### src/rtl/m_muldiv_pkg.sv
// Shared types and op-decode helpers for the RISC-V M-extension multiply/divide unit.
// No logic state; latency and backpressure are defined by m_muldiv_unit.
package m_muldiv_pkg;

  typedef enum logic [2:0] {
    OP_MUL    = 3'd0,
    OP_MULH   = 3'd1,
    OP_MULHSU = 3'd2,
    OP_MULHU  = 3'd3,
    OP_DIV    = 3'd4,
    OP_DIVU   = 3'd5,
    OP_REM    = 3'd6,
    OP_REMU   = 3'd7
  } m_op_e;

  typedef enum logic [2:0] {
    ST_IDLE,
    ST_MUL,
    ST_DIV,
    ST_FIX,
    ST_DONE
  } state_e;

  function automatic logic is_signed_a(m_op_e op);
    return op inside {OP_MULH, OP_MULHSU, OP_DIV, OP_REM};
  endfunction

  function automatic logic is_signed_b(m_op_e op);
    return op inside {OP_MULH, OP_DIV, OP_REM};
  endfunction

  function automatic logic is_div(m_op_e op);
    return op inside {OP_DIV, OP_DIVU, OP_REM, OP_REMU};
  endfunction

  function automatic logic is_rem(m_op_e op);
    return op inside {OP_REM, OP_REMU};
  endfunction

  // Iteration counter width for an XLEN-bit divide.
  function automatic int div_cnt_w(int xlen);
    return $clog2(xlen + 1);
  endfunction

endpackage

### src/rtl/m_muldiv_mul_pipe.sv
// Signed WxW multiplier with STAGES output registers, product truncated to PW bits.
// Latency STAGES cycles while i_en is high; i_en low freezes every stage (holds the result).
module m_mul_pipe #(
  parameter int W      = 33,
  parameter int PW     = 64,
  parameter int STAGES = 2
) (
  input  logic          clk,
  input  logic          i_reset,
  input  logic          i_en,
  input  logic [W-1:0]  i_a,
  input  logic [W-1:0]  i_b,
  output logic [PW-1:0] o_p
);

  logic [PW-1:0] w_a_x;
  logic [PW-1:0] w_b_x;
  logic [PW-1:0] r_pipe [STAGES];

  // Sign-extending to PW first makes the truncated unsigned product equal the signed one.
  assign w_a_x = {{(PW-W){i_a[W-1]}}, i_a};
  assign w_b_x = {{(PW-W){i_b[W-1]}}, i_b};

  always_ff @(posedge clk) begin
    if (i_reset) begin
      for (int i = 0; i < STAGES; i++) r_pipe[i] <= '0;
    end else if (i_en) begin
      r_pipe[0] <= w_a_x * w_b_x;
      for (int i = 1; i < STAGES; i++) r_pipe[i] <= r_pipe[i-1];
    end
  end

  assign o_p = r_pipe[STAGES-1];

endmodule

### src/rtl/m_muldiv_unit.sv
// RISC-V M-extension mul/div unit: MUL* MUL_STAGES+1, DIV* XLEN+2, div-by-zero/overflow 1 cycle.
// One request in flight; in_ready only in IDLE, result held stable until out_ready.
module m_muldiv_unit
  import m_muldiv_pkg::*;
#(
  parameter int XLEN       = 32,
  parameter int MUL_STAGES = 2,
  parameter int TAG_W      = 5
) (
  input  logic             clk,
  input  logic             reset,
  input  logic             in_valid,
  output logic             in_ready,
  input  m_op_e            in_op,
  input  logic [XLEN-1:0]  in_rs1,
  input  logic [XLEN-1:0]  in_rs2,
  input  logic [TAG_W-1:0] in_tag,
  input  logic             flush,
  output logic             out_valid,
  input  logic             out_ready,
  output logic [XLEN-1:0]  out_result,
  output logic [TAG_W-1:0] out_tag,
  output logic             busy
);

  localparam int CNT_W = div_cnt_w(XLEN);
  localparam logic [XLEN-1:0] MOST_NEG = {1'b1, {(XLEN-1){1'b0}}};

  state_e            r_state, w_next;
  m_op_e             r_op;
  logic [TAG_W-1:0]  r_tag;
  logic              r_a_neg, r_b_neg;
  logic [XLEN-1:0]   r_r, r_z, r_res;
  logic [2*XLEN-2:0] r_d;
  logic [CNT_W-1:0]  r_cnt;

  logic              w_accept, w_div0, w_ovf, w_ge, w_pipe_en;
  logic [XLEN:0]     w_a_ext, w_b_ext;
  logic [XLEN-1:0]   w_abs_a, w_abs_b, w_special, w_mul_res, w_q_fix, w_r_fix;
  logic [2*XLEN-1:0] w_prod;

  assign in_ready   = (r_state == ST_IDLE) && !reset;
  assign w_accept   = in_valid && in_ready && !flush;
  assign busy       = (r_state != ST_IDLE);
  assign out_valid  = (r_state == ST_DONE);
  assign out_result = r_res;
  assign out_tag    = r_tag;

  assign w_a_ext   = {is_signed_a(in_op) & in_rs1[XLEN-1], in_rs1};
  assign w_b_ext   = {is_signed_b(in_op) & in_rs2[XLEN-1], in_rs2};
  assign w_abs_a   = (is_signed_a(in_op) && in_rs1[XLEN-1]) ? -in_rs1 : in_rs1;
  assign w_abs_b   = (is_signed_b(in_op) && in_rs2[XLEN-1]) ? -in_rs2 : in_rs2;
  assign w_div0    = (in_rs2 == '0);
  assign w_ovf     = is_signed_a(in_op) && (in_rs1 == MOST_NEG) && (in_rs2 == '1);
  assign w_special = w_div0 ? (is_rem(in_op) ? in_rs1 : '1)
                            : (is_rem(in_op) ? '0 : in_rs1);

  // Multiplier takes operands straight from the request so the product lands on time.
  assign w_pipe_en = w_accept || (r_state == ST_MUL);

  m_mul_pipe #(
    .W      (XLEN + 1),
    .PW     (2 * XLEN),
    .STAGES (MUL_STAGES)
  ) u_mul_pipe (
    .clk     (clk),
    .i_reset (reset),
    .i_en    (w_pipe_en),
    .i_a     (w_a_ext),
    .i_b     (w_b_ext),
    .o_p     (w_prod)
  );

  assign w_mul_res = (r_op == OP_MUL) ? w_prod[XLEN-1:0] : w_prod[2*XLEN-1:XLEN];
  assign w_ge      = ({{(XLEN-1){1'b0}}, r_r} >= r_d);
  assign w_q_fix   = (is_signed_a(r_op) && (r_a_neg ^ r_b_neg)) ? -r_z : r_z;
  assign w_r_fix   = (is_signed_a(r_op) && r_a_neg) ? -r_r : r_r;

  always_comb begin
    w_next = r_state;
    case (r_state)
      ST_IDLE: if (w_accept) begin
        if (!is_div(in_op))      w_next = ST_MUL;
        else if (w_div0 || w_ovf) w_next = ST_DONE;
        else                     w_next = ST_DIV;
      end
      ST_MUL:  if (r_cnt == CNT_W'(MUL_STAGES - 1)) w_next = ST_DONE;
      ST_DIV:  if (r_cnt == CNT_W'(XLEN - 1)) w_next = ST_FIX;
      ST_FIX:  w_next = ST_DONE;
      ST_DONE: if (out_ready) w_next = ST_IDLE;
      default: w_next = ST_IDLE;
    endcase
    if (flush) w_next = ST_IDLE;
  end

  always_ff @(posedge clk) begin
    if (reset) begin
      r_state <= ST_IDLE;
      r_op    <= OP_MUL;
      r_tag   <= '0;
      r_a_neg <= 1'b0;
      r_b_neg <= 1'b0;
      r_r     <= '0;
      r_d     <= '0;
      r_z     <= '0;
      r_res   <= '0;
      r_cnt   <= '0;
    end else begin
      r_state <= w_next;
      case (r_state)
        ST_IDLE: if (w_accept) begin
          r_op    <= in_op;
          r_tag   <= in_tag;
          r_a_neg <= in_rs1[XLEN-1];
          r_b_neg <= in_rs2[XLEN-1];
          r_r     <= w_abs_a;
          r_d     <= {w_abs_b, {(XLEN-1){1'b0}}};
          r_z     <= '0;
          r_cnt   <= '0;
          if (w_next == ST_DONE) r_res <= w_special;
        end
        ST_MUL: begin
          r_cnt <= r_cnt + CNT_W'(1);
          if (w_next == ST_DONE) r_res <= w_mul_res;
        end
        ST_DIV: begin
          r_cnt <= r_cnt + CNT_W'(1);
          if (w_ge) r_r <= r_r - r_d[XLEN-1:0];
          r_z <= {r_z[XLEN-2:0], w_ge};
          r_d <= r_d >> 1;
        end
        ST_FIX: if (w_next == ST_DONE) r_res <= is_rem(r_op) ? w_r_fix : w_q_fix;
        default: ;
      endcase
    end
  end

  a_op_known: assert property (@(posedge clk) disable iff (reset)
    (in_valid && in_ready) |-> !$isunknown(in_op));

endmodule
### config.mk
export PLATFORM = ihp-sg13g2
export DESIGN_NAME = m_muldiv_unit
export DESIGN_NICKNAME = d
export VERILOG_FILES = /design/src/rtl/m_muldiv_pkg.sv /design/src/rtl/m_muldiv_mul_pipe.sv /design/src/rtl/m_muldiv_unit.sv
export SDC_FILE = /design/constraint.sdc
export NUM_CORES = 2
export LEC_CHECK = 0
export BUFFER_PORTS_ARGS = -buffer_cell sg13g2_buf_4
export CORE_ASPECT_RATIO = 1.5
export CORE_UTILIZATION = 35
export DETAILED_ROUTE_END_ITERATION = 6
export GPL_ROUTABILITY_DRIVEN = 0
export PLACE_DENSITY_LB_ADDON = 0.2
export SYNTH_ARGS = -nofsm -noshare
export SYNTH_HDL_FRONTEND = slang
export SYNTH_SLANG_ARGS = --single-unit
### constraint.sdc
create_clock -name clk -period 8.2 [get_ports clk]
set_clock_uncertainty 0.2 [all_clocks]
set_input_delay 1.64 -clock clk [delete_from_list [all_inputs] [get_ports clk]]
set_output_delay 1.64 -clock clk [all_outputs]
set_load 0.1 [all_outputs]
# Word level (Yosys, flattened, before mapping)
# Memory sizes are Yosys's and may differ from the RTL's.
# Index checks and enable logic that the tools add are counted.
[word_totals] reg_bits=178 mem_bits_rw=128 in_bits=77 out_inout_bits=40 elab_cells=119 n_memories=1
[classes] add_sub_neg=6 multipliers=1 n_lt_le_gt_ge=1 eq_ne=25 muxes=38 bitwise=5 reduce_logical=32
[memory_table] name="u_mul_pipe.r_pipe" words=2 width=64 read_ports=2 rd_clocked_by_memory_dff=0 write_ports=2 line_no="m_muldiv_mul_pipe.sv:18" text="logic [PW-1:0] r_pipe [STAGES];"
[op_table] cell="two-way mux 32 bit" count=16
[op_table] cell="two-way mux 64 bit" count=2
[op_table] cell="negator 32 bit" count=4
[op_table] cell="one-hot mux 32 bit (2 select lines)" count=2
[op_table] cell="one-hot mux 63 bit (2 select lines)" count=1
[op_table] cell="one-hot mux 32 bit (3 select lines)" count=1
[op_table] cell="equality test 32 bit (second input constant)" count=2
[op_table] cell="multiplier 33 x 33 -> 64 bit" count=1
[op_table] cell=">= comparator 32 x 63 -> 1 bit" count=1
[op_table] cell="two-way mux 63 bit" count=1
[op_table] cell="zero test 32 bit" count=1
[op_table] cell="subtractor 32 bit" count=1
[op_table] cell="equality test 3 bit (second input constant)" count=9
[op_table] cell="two-way mux 3 bit" count=7
[op_table] cell="one-hot mux 3 bit (5 select lines)" count=1
[op_table] cell="equality test 3 x 2 -> 1 bit (second input constant)" count=4
[op_table] cell="one-hot mux 6 bit (2 select lines)" count=1
[op_table] cell="nonzero test 4 bit" count=3
[op_table] cell="equality test 3 x 1 -> 1 bit (second input constant)" count=3
[op_table] cell="logical AND 1 bit" count=9
[op_table] cell="nonzero test 3 bit" count=3
[op_table] cell="nonzero test 2 bit" count=4
[op_table] cell="adder 6 x 1 -> 6 bit (second input constant)" count=1
[op_table] cell="equality test 6 x 1 -> 1 bit (second input constant)" count=1
[op_table] cell="other kinds (15)" count=29

# Logic depth before layout (Yosys ltp)
[depth] ltp_word=14 ltp_mapped=55 depth_no_buf=39

# Hierarchy
# A second synthesis with hierarchy kept.
[unflattened] hier_cells=12254 area_unflattened_um2=135711.3
[by_module_without_submodules] module="m_mul_pipe" n_inst=1 cells_per_inst=10153 area_each_um2=108646.7 seq_area_each_um2=6270.6
[by_module_without_submodules] module="m_muldiv_unit" n_inst=1 cells_per_inst=2101 area_each_um2=27064.5 seq_area_each_um2=8720.0

# Worst setup path after synthesis
# Ideal clock, no wire load.
[synth_path] kind="input-to-reg" start="input in_rs1[5]" end="memory u_mul_pipe.r_pipe[0][63]" setup_time_ns=0.127 arrival_ns=6.995 required_ns=7.873 setup_slack_ns=0.878 cell_stages=50 n_path_buf=11 cell_sequence="buf_8 > buf_8 > buf_8 > buf_8 > nand2_1 > xnor2_1 > xnor2_1 > a21oi_1 > xor2_1 > xnor2_1 > xor2_1 > xnor2_1 > xnor2_1 > mux2_1 > or4_1 > buf_2 > and3_1 > buf_1 > [14 not listed] > buf_4 > o21ai_1 > a21oi_2 > o21ai_1 > a21oi_2 > o21ai_1 > a21oi_2 > a221oi_1 > nor4_2 > o21ai_1 > buf_4 > a21o_1 > a22oi_1 > nor3_1 > o21ai_1 > a21oi_2 > xnor2_1 > o21ai_1"
[synth_rtl] item="start, declared" line_no="m_muldiv_unit.sv:15" text="input logic [XLEN-1:0] in_rs1,"
[synth_rtl] item="end, declared" line_no="m_muldiv_mul_pipe.sv:18"

==> report_table.html <==
<table>
<tr><th>Metric</th><th>Value</th></tr>
<tr><th colspan="2">Status</th></tr>
<tr><td>Status</td><td>complete, no violations</td></tr>
<tr><th colspan="2">Setup path</th></tr>
<tr><td>Required time of the worst setup path</td><td>8.14 ns</td></tr>
<tr><td>Worst path slowest cell</td><td>sg13g2_a221oi_1</td></tr>
<tr><td>Reg2Reg Launch Point</td><td>r_r[1]$_SDFFE_PP0P_</td></tr>
<tr><td>Delay of the slowest critical-path stage</td><td>0.20 ns</td></tr>
<tr><td>CP startpoint kind</td><td>input port</td></tr>
<tr><td>Kind of end point of the critical path</td><td>flip-flop</td></tr>
<tr><td>Worst Path Max Fanout</td><td>8</td></tr>
<tr><td>Endpoint arrival time on the critical path</td><td>7.87 ns</td></tr>
<tr><td>Most frequent cell on the critical path</td><td>sg13g2_o21ai_1</td></tr>
<tr><td>Setup Crit Path Kind</td><td>input port to flip-flop</td></tr>
<tr><td>Worst setup path startpoint</td><td>in_rs2[11]</td></tr>
<tr><th colspan="2">Synth</th></tr>
<tr><td>Sequential-to-total area share from yosys stat</td><td>11.1%</td></tr>
<tr><td>Post-synth top area share</td><td>19.8%</td></tr>
<tr><td>Top cells by area in the synthesized netlist</td><td>sg13g2_xnor2_1 20%, sg13g2_dfrbpq_1 11%, sg13g2_nand2_1 9.8%</td></tr>
<tr><td>Combinational family with the most area after synthesis</td><td>simple AND/OR/NAND/NOR gates</td></tr>
<tr><td>Synthesized netlist cell count</td><td>12.0k</td></tr>
<tr><td>Fraction of the mapped netlist area in compound gates</td><td>19.5%</td></tr>
<tr><td>Most area-hungry cell type in the Yosys netlist</td><td>sg13g2_xnor2_1</td></tr>
<tr><td>Yosys warning total</td><td>1</td></tr>
<tr><td>Number of distinct standard cells referenced by the synthesized netlist</td><td>41</td></tr>
<tr><td>Summed instance area of the synthesized netlist</td><td>0.135 sq mm</td></tr>
<tr><td>Post-Syn Area per Cell</td><td>11.3 sq um</td></tr>
<tr><td>Flip-flop and latch count after synthesis</td><td>306</td></tr>
<tr><td>Basic-gate share of the synthesized area counting and, or, nand and nor cells</td><td>28.5%</td></tr>
<tr><td>XOR/XNOR Fraction of Synth Area</td><td>26.0%</td></tr>
<tr><td>Mux contribution to synthesized area</td><td>1.07%</td></tr>
<tr><th colspan="2">Global routing</th></tr>
<tr><td>Via count of the first global-routing pass</td><td>77.6k</td></tr>
<tr><td>Pin count of the biggest net entering global routing</td><td>9</td></tr>
<tr><td>Global-route wire length before repair</td><td>568 mm</td></tr>
<tr><td>Grt ovf</td><td>0</td></tr>
<tr><td>GRT Total Usage</td><td>11.2%</td></tr>
<tr><td>Antenna violations before repair</td><td>8</td></tr>
<tr><th colspan="2">Floorplan</th></tr>
<tr><td>Starting density of the core</td><td>35.3%</td></tr>
<tr><td>Die extent in x</td><td>542 um</td></tr>
<tr><td>Core area</td><td>0.383 sq mm</td></tr>
<tr><td>Std cell rows</td><td>200</td></tr>
<tr><td>Die Footprint</td><td>0.432 sq mm</td></tr>
<tr><td>Tapcell Cnt</td><td>0</td></tr>
<tr><td>IO Count</td><td>117</td></tr>
<tr><td>DIE HEIGHT</td><td>796 um</td></tr>
<tr><th colspan="2">Detailed routing</th></tr>
<tr><td>Via density per instance</td><td>6.03</td></tr>
<tr><td>Number of nets still failing antenna checks after routing</td><td>0</td></tr>
<tr><td>Routed length per instance</td><td>27.3 um</td></tr>
<tr><td>Uppermost layer routed</td><td>Metal5</td></tr>
<tr><td>Metal2 layer wirelength in the final routing</td><td>211 mm</td></tr>
<tr><td>Starting DRC count in detailed routing</td><td>6,970</td></tr>
<tr><td>Wire length on Metal4</td><td>45.1 mm</td></tr>
<tr><td>Metal3 WL</td><td>134 mm</td></tr>
<tr><td>Count of vias placed by the detailed router</td><td>86.1k</td></tr>
<tr><td>Residual DRC</td><td>0</td></tr>
<tr><td>Sum of routed wire length over all layers</td><td>390 mm</td></tr>
<tr><td>First-pass iteration count of the detailed router</td><td>6</td></tr>
<tr><th colspan="2">Timing</th></tr>
<tr><td>Final setup vio count</td><td>0</td></tr>
<tr><td>Unrepaired setup endpoints after global routing</td><td>true</td></tr>
<tr><td>Final number of max-transition violations</td><td>0</td></tr>
<tr><td>Worst slew margin relative to its limit</td><td>47.9%</td></tr>
<tr><td>Accumulated negative setup slack</td><td>0 ns</td></tr>
<tr><td>Share of the clock period used by the worst path</td><td>96.7%</td></tr>
<tr><td>Pins over their fanout limit</td><td>0</td></tr>
<tr><td>Maximum achievable frequency</td><td>126 MHz</td></tr>
<tr><td>Final min period</td><td>7.93 ns</td></tr>
<tr><td>Measured slew at the worst slew-check pin</td><td>1.31 ns</td></tr>
<tr><td>Final hold violation count</td><td>0</td></tr>
<tr><th colspan="2">Layout</th></tr>
<tr><td>Area taken by flip-flops and latches</td><td>0.0150 sq mm</td></tr>
<tr><td>Fraction of layout instances using a drive strength above 1</td><td>6.43%</td></tr>
<tr><td>Number of inserted diodes</td><td>0</td></tr>
<tr><td>Nets</td><td>14.3k</td></tr>
<tr><td>Fillers</td><td>25.5k</td></tr>
<tr><td>Commonest non-fill, non-tap cells in the layout</td><td>2,644 x sg13g2_buf_1, 1,844 x sg13g2_xnor2_1, 1,801 x sg13g2_nand2_1</td></tr>
<tr><td>Area taken by multi-input logic gates</td><td>0.102 sq mm</td></tr>
<tr><td>Leading cell type in the layout, fill and taps excluded</td><td>sg13g2_buf_1</td></tr>
<tr><td>Area added between synthesis and finish</td><td>13.9%</td></tr>
<tr><th colspan="2">CTS</th></tr>
<tr><td>Root buf cell</td><td>sg13g2_buf_16</td></tr>
<tr><td>Cts-stage hold buffer count</td><td>0</td></tr>
<tr><td>Number of H-tree levels</td><td>3</td></tr>
<tr><td>Worst-skew pair later-pin latency</td><td>0.31 ns</td></tr>
<tr><td>TritonCTS Sinks</td><td>306</td></tr>
<tr><td>Buffers from clock root to sink, at most</td><td>3</td></tr>
<tr><td>Num CTS Buffers</td><td>48</td></tr>
<tr><td>Clock-pin slew on the worst setup and hold paths</td><td>0.03 ns</td></tr>
<tr><td>CTS tree</td><td>done</td></tr>
<tr><th colspan="2">Flow run</th></tr>
<tr><td>Max-cap viol count</td><td>0</td></tr>
<tr><th colspan="2">Placement</th></tr>
<tr><td>Total half-perimeter wirelength after legalization and detailed placement</td><td>342 mm</td></tr>
<tr><td>Number of buffers added on ports</td><td>116</td></tr>
<tr><th colspan="2">Min path</th></tr>
<tr><td>Type of the worst min-delay path</td><td>flip-flop to flip-flop</td></tr>
<tr><td>Hold path startpoint</td><td>u_mul_pipe.r_pipe[0][18]$_SDFFCE_PN0P_</td></tr>
</table>
==> layout make-up <==
class                      instances  area share [%]
timing repair buffer            3397            19.9
inverter                         373            1.32
sequential                       306            9.74
clock buffer                      50            1.47
multi-input combinational       9836            66.1
tie                              306            1.44
==> cell usage after synthesis (all sizes together) <==
| cell | n |
|---|---|
| a21oi | 835 |
| and2 | 293 |
| a22oi | 436 |
| nor2b | 154 |
| or4 | 12 |
| a221oi | 90 |
| dfrbpq | 306 |
| tiehi | 1 |
| xor2 | 580 |
| nor4 | 45 |
| and3 | 63 |
| o21ai | 1082 |
| inv | 373 |
| a21o | 219 |
| xnor2 | 1844 |
| nand2b | 220 |
| nand3b | 38 |
| or3 | 54 |
| nor2 | 1077 |
| nand3 | 184 |
| nand4 | 204 |
| buf | 1465 |
| nor3 | 225 |
| and4 | 32 |
| nand2 | 1835 |
| mux2 | 80 |
| or2 | 234 |
| dlygate4sd2 | 4 |
==> kinds of logic (layout without fill, tap and decap cells) <==
kind of cell,after synthesis,in the layout
DFF,306,306
other,1,306
and+or+nand+nor,4670,4670
buffers and inverters,1842,3820
AOI/OAI and AO/OA,2662,2662
muxes,80,80
xor gates and xnor gates,2424,2424
==> repair_timing <==
item	CTS	global route
pin swaps	6	264
endpoints found under the setup margin	2	10
gates resized for setup	2	167
setup buffers	3	174
==> path summary, 6_finish.rpt <==
| kind | slack [ns] | cells past startpoint | to |
|---|---|---|---|
| hold reg to reg | 0.09 | 2 | u_mul_pipe.r_pipe[0][18]$_SDFFCE_PN0P_ |
| setup reg to reg | 1.45 | 41 | r_r[9]$_SDFFE_PP0P_ |
| hold / removal | 0.09 | 2 | u_mul_pipe.r_pipe[0][18]$_SDFFCE_PN0P_ |
| setup / recovery | 0.27 | 54 | u_mul_pipe.r_pipe[0][63]$_SDFFCE_PN0P_ |
==> per-stage QoR <==
step / hold slack (ns) / utilization, % / instance area, sq um / instances / setup slack (ns)
3_5_place_dp: 0.0827 / 39.0 / 149000 / 14000 / -0.444
2_1_floorplan: 0.0628 / - / 137000 / 12300 / 0.878
6_report: 0.0877 / 40.2 / 154000 / 14300 / 0.268
4_1_cts: 0.0862 / 39.6 / 152000 / 14100 / 0.00676
5_1_grt: 0.102 / 40.2 / 154000 / 14300 / -0.201
3_3_place_gp: 0.0753 / 39.0 / 149000 / 14000 / -0.376
==> flip-flops by register name, indices dropped and copies added, names as in the netlist <==
signal / cells
r_state: 3
out_tag: 5
out_result: 32
r_a_neg: 1
u_mul_pipe.r_pipe: 128
r_cnt: 6
r_b_neg: 1
r_z: 32
r_r: 32
r_d: 63
r_op: 3
==> per-layer routing <==
| layer | track usage [%] | up-vias |
|---|---|---|
| Metal1 | - | 43400 |
| Metal4 | 2.30 | 57 |
| Metal2 | 30.5 | 38800 |
| Metal5 | 0 | - |
| Metal3 | 13.9 | 3817 |
==> critical path, delay by kind of cell <==
family	cells	cell delay (ns)
buffers and inverters	15	1.67
AND/OR/NAND/NOR	6	0.59
multiplexers	1	0.14
AO/OA/AOI/OAI	29	3.41
XOR/XNOR	3	0.41
Power is not shown: default switching activity piles up to over one toggle a cycle in this logic, so the estimate is an artifact.
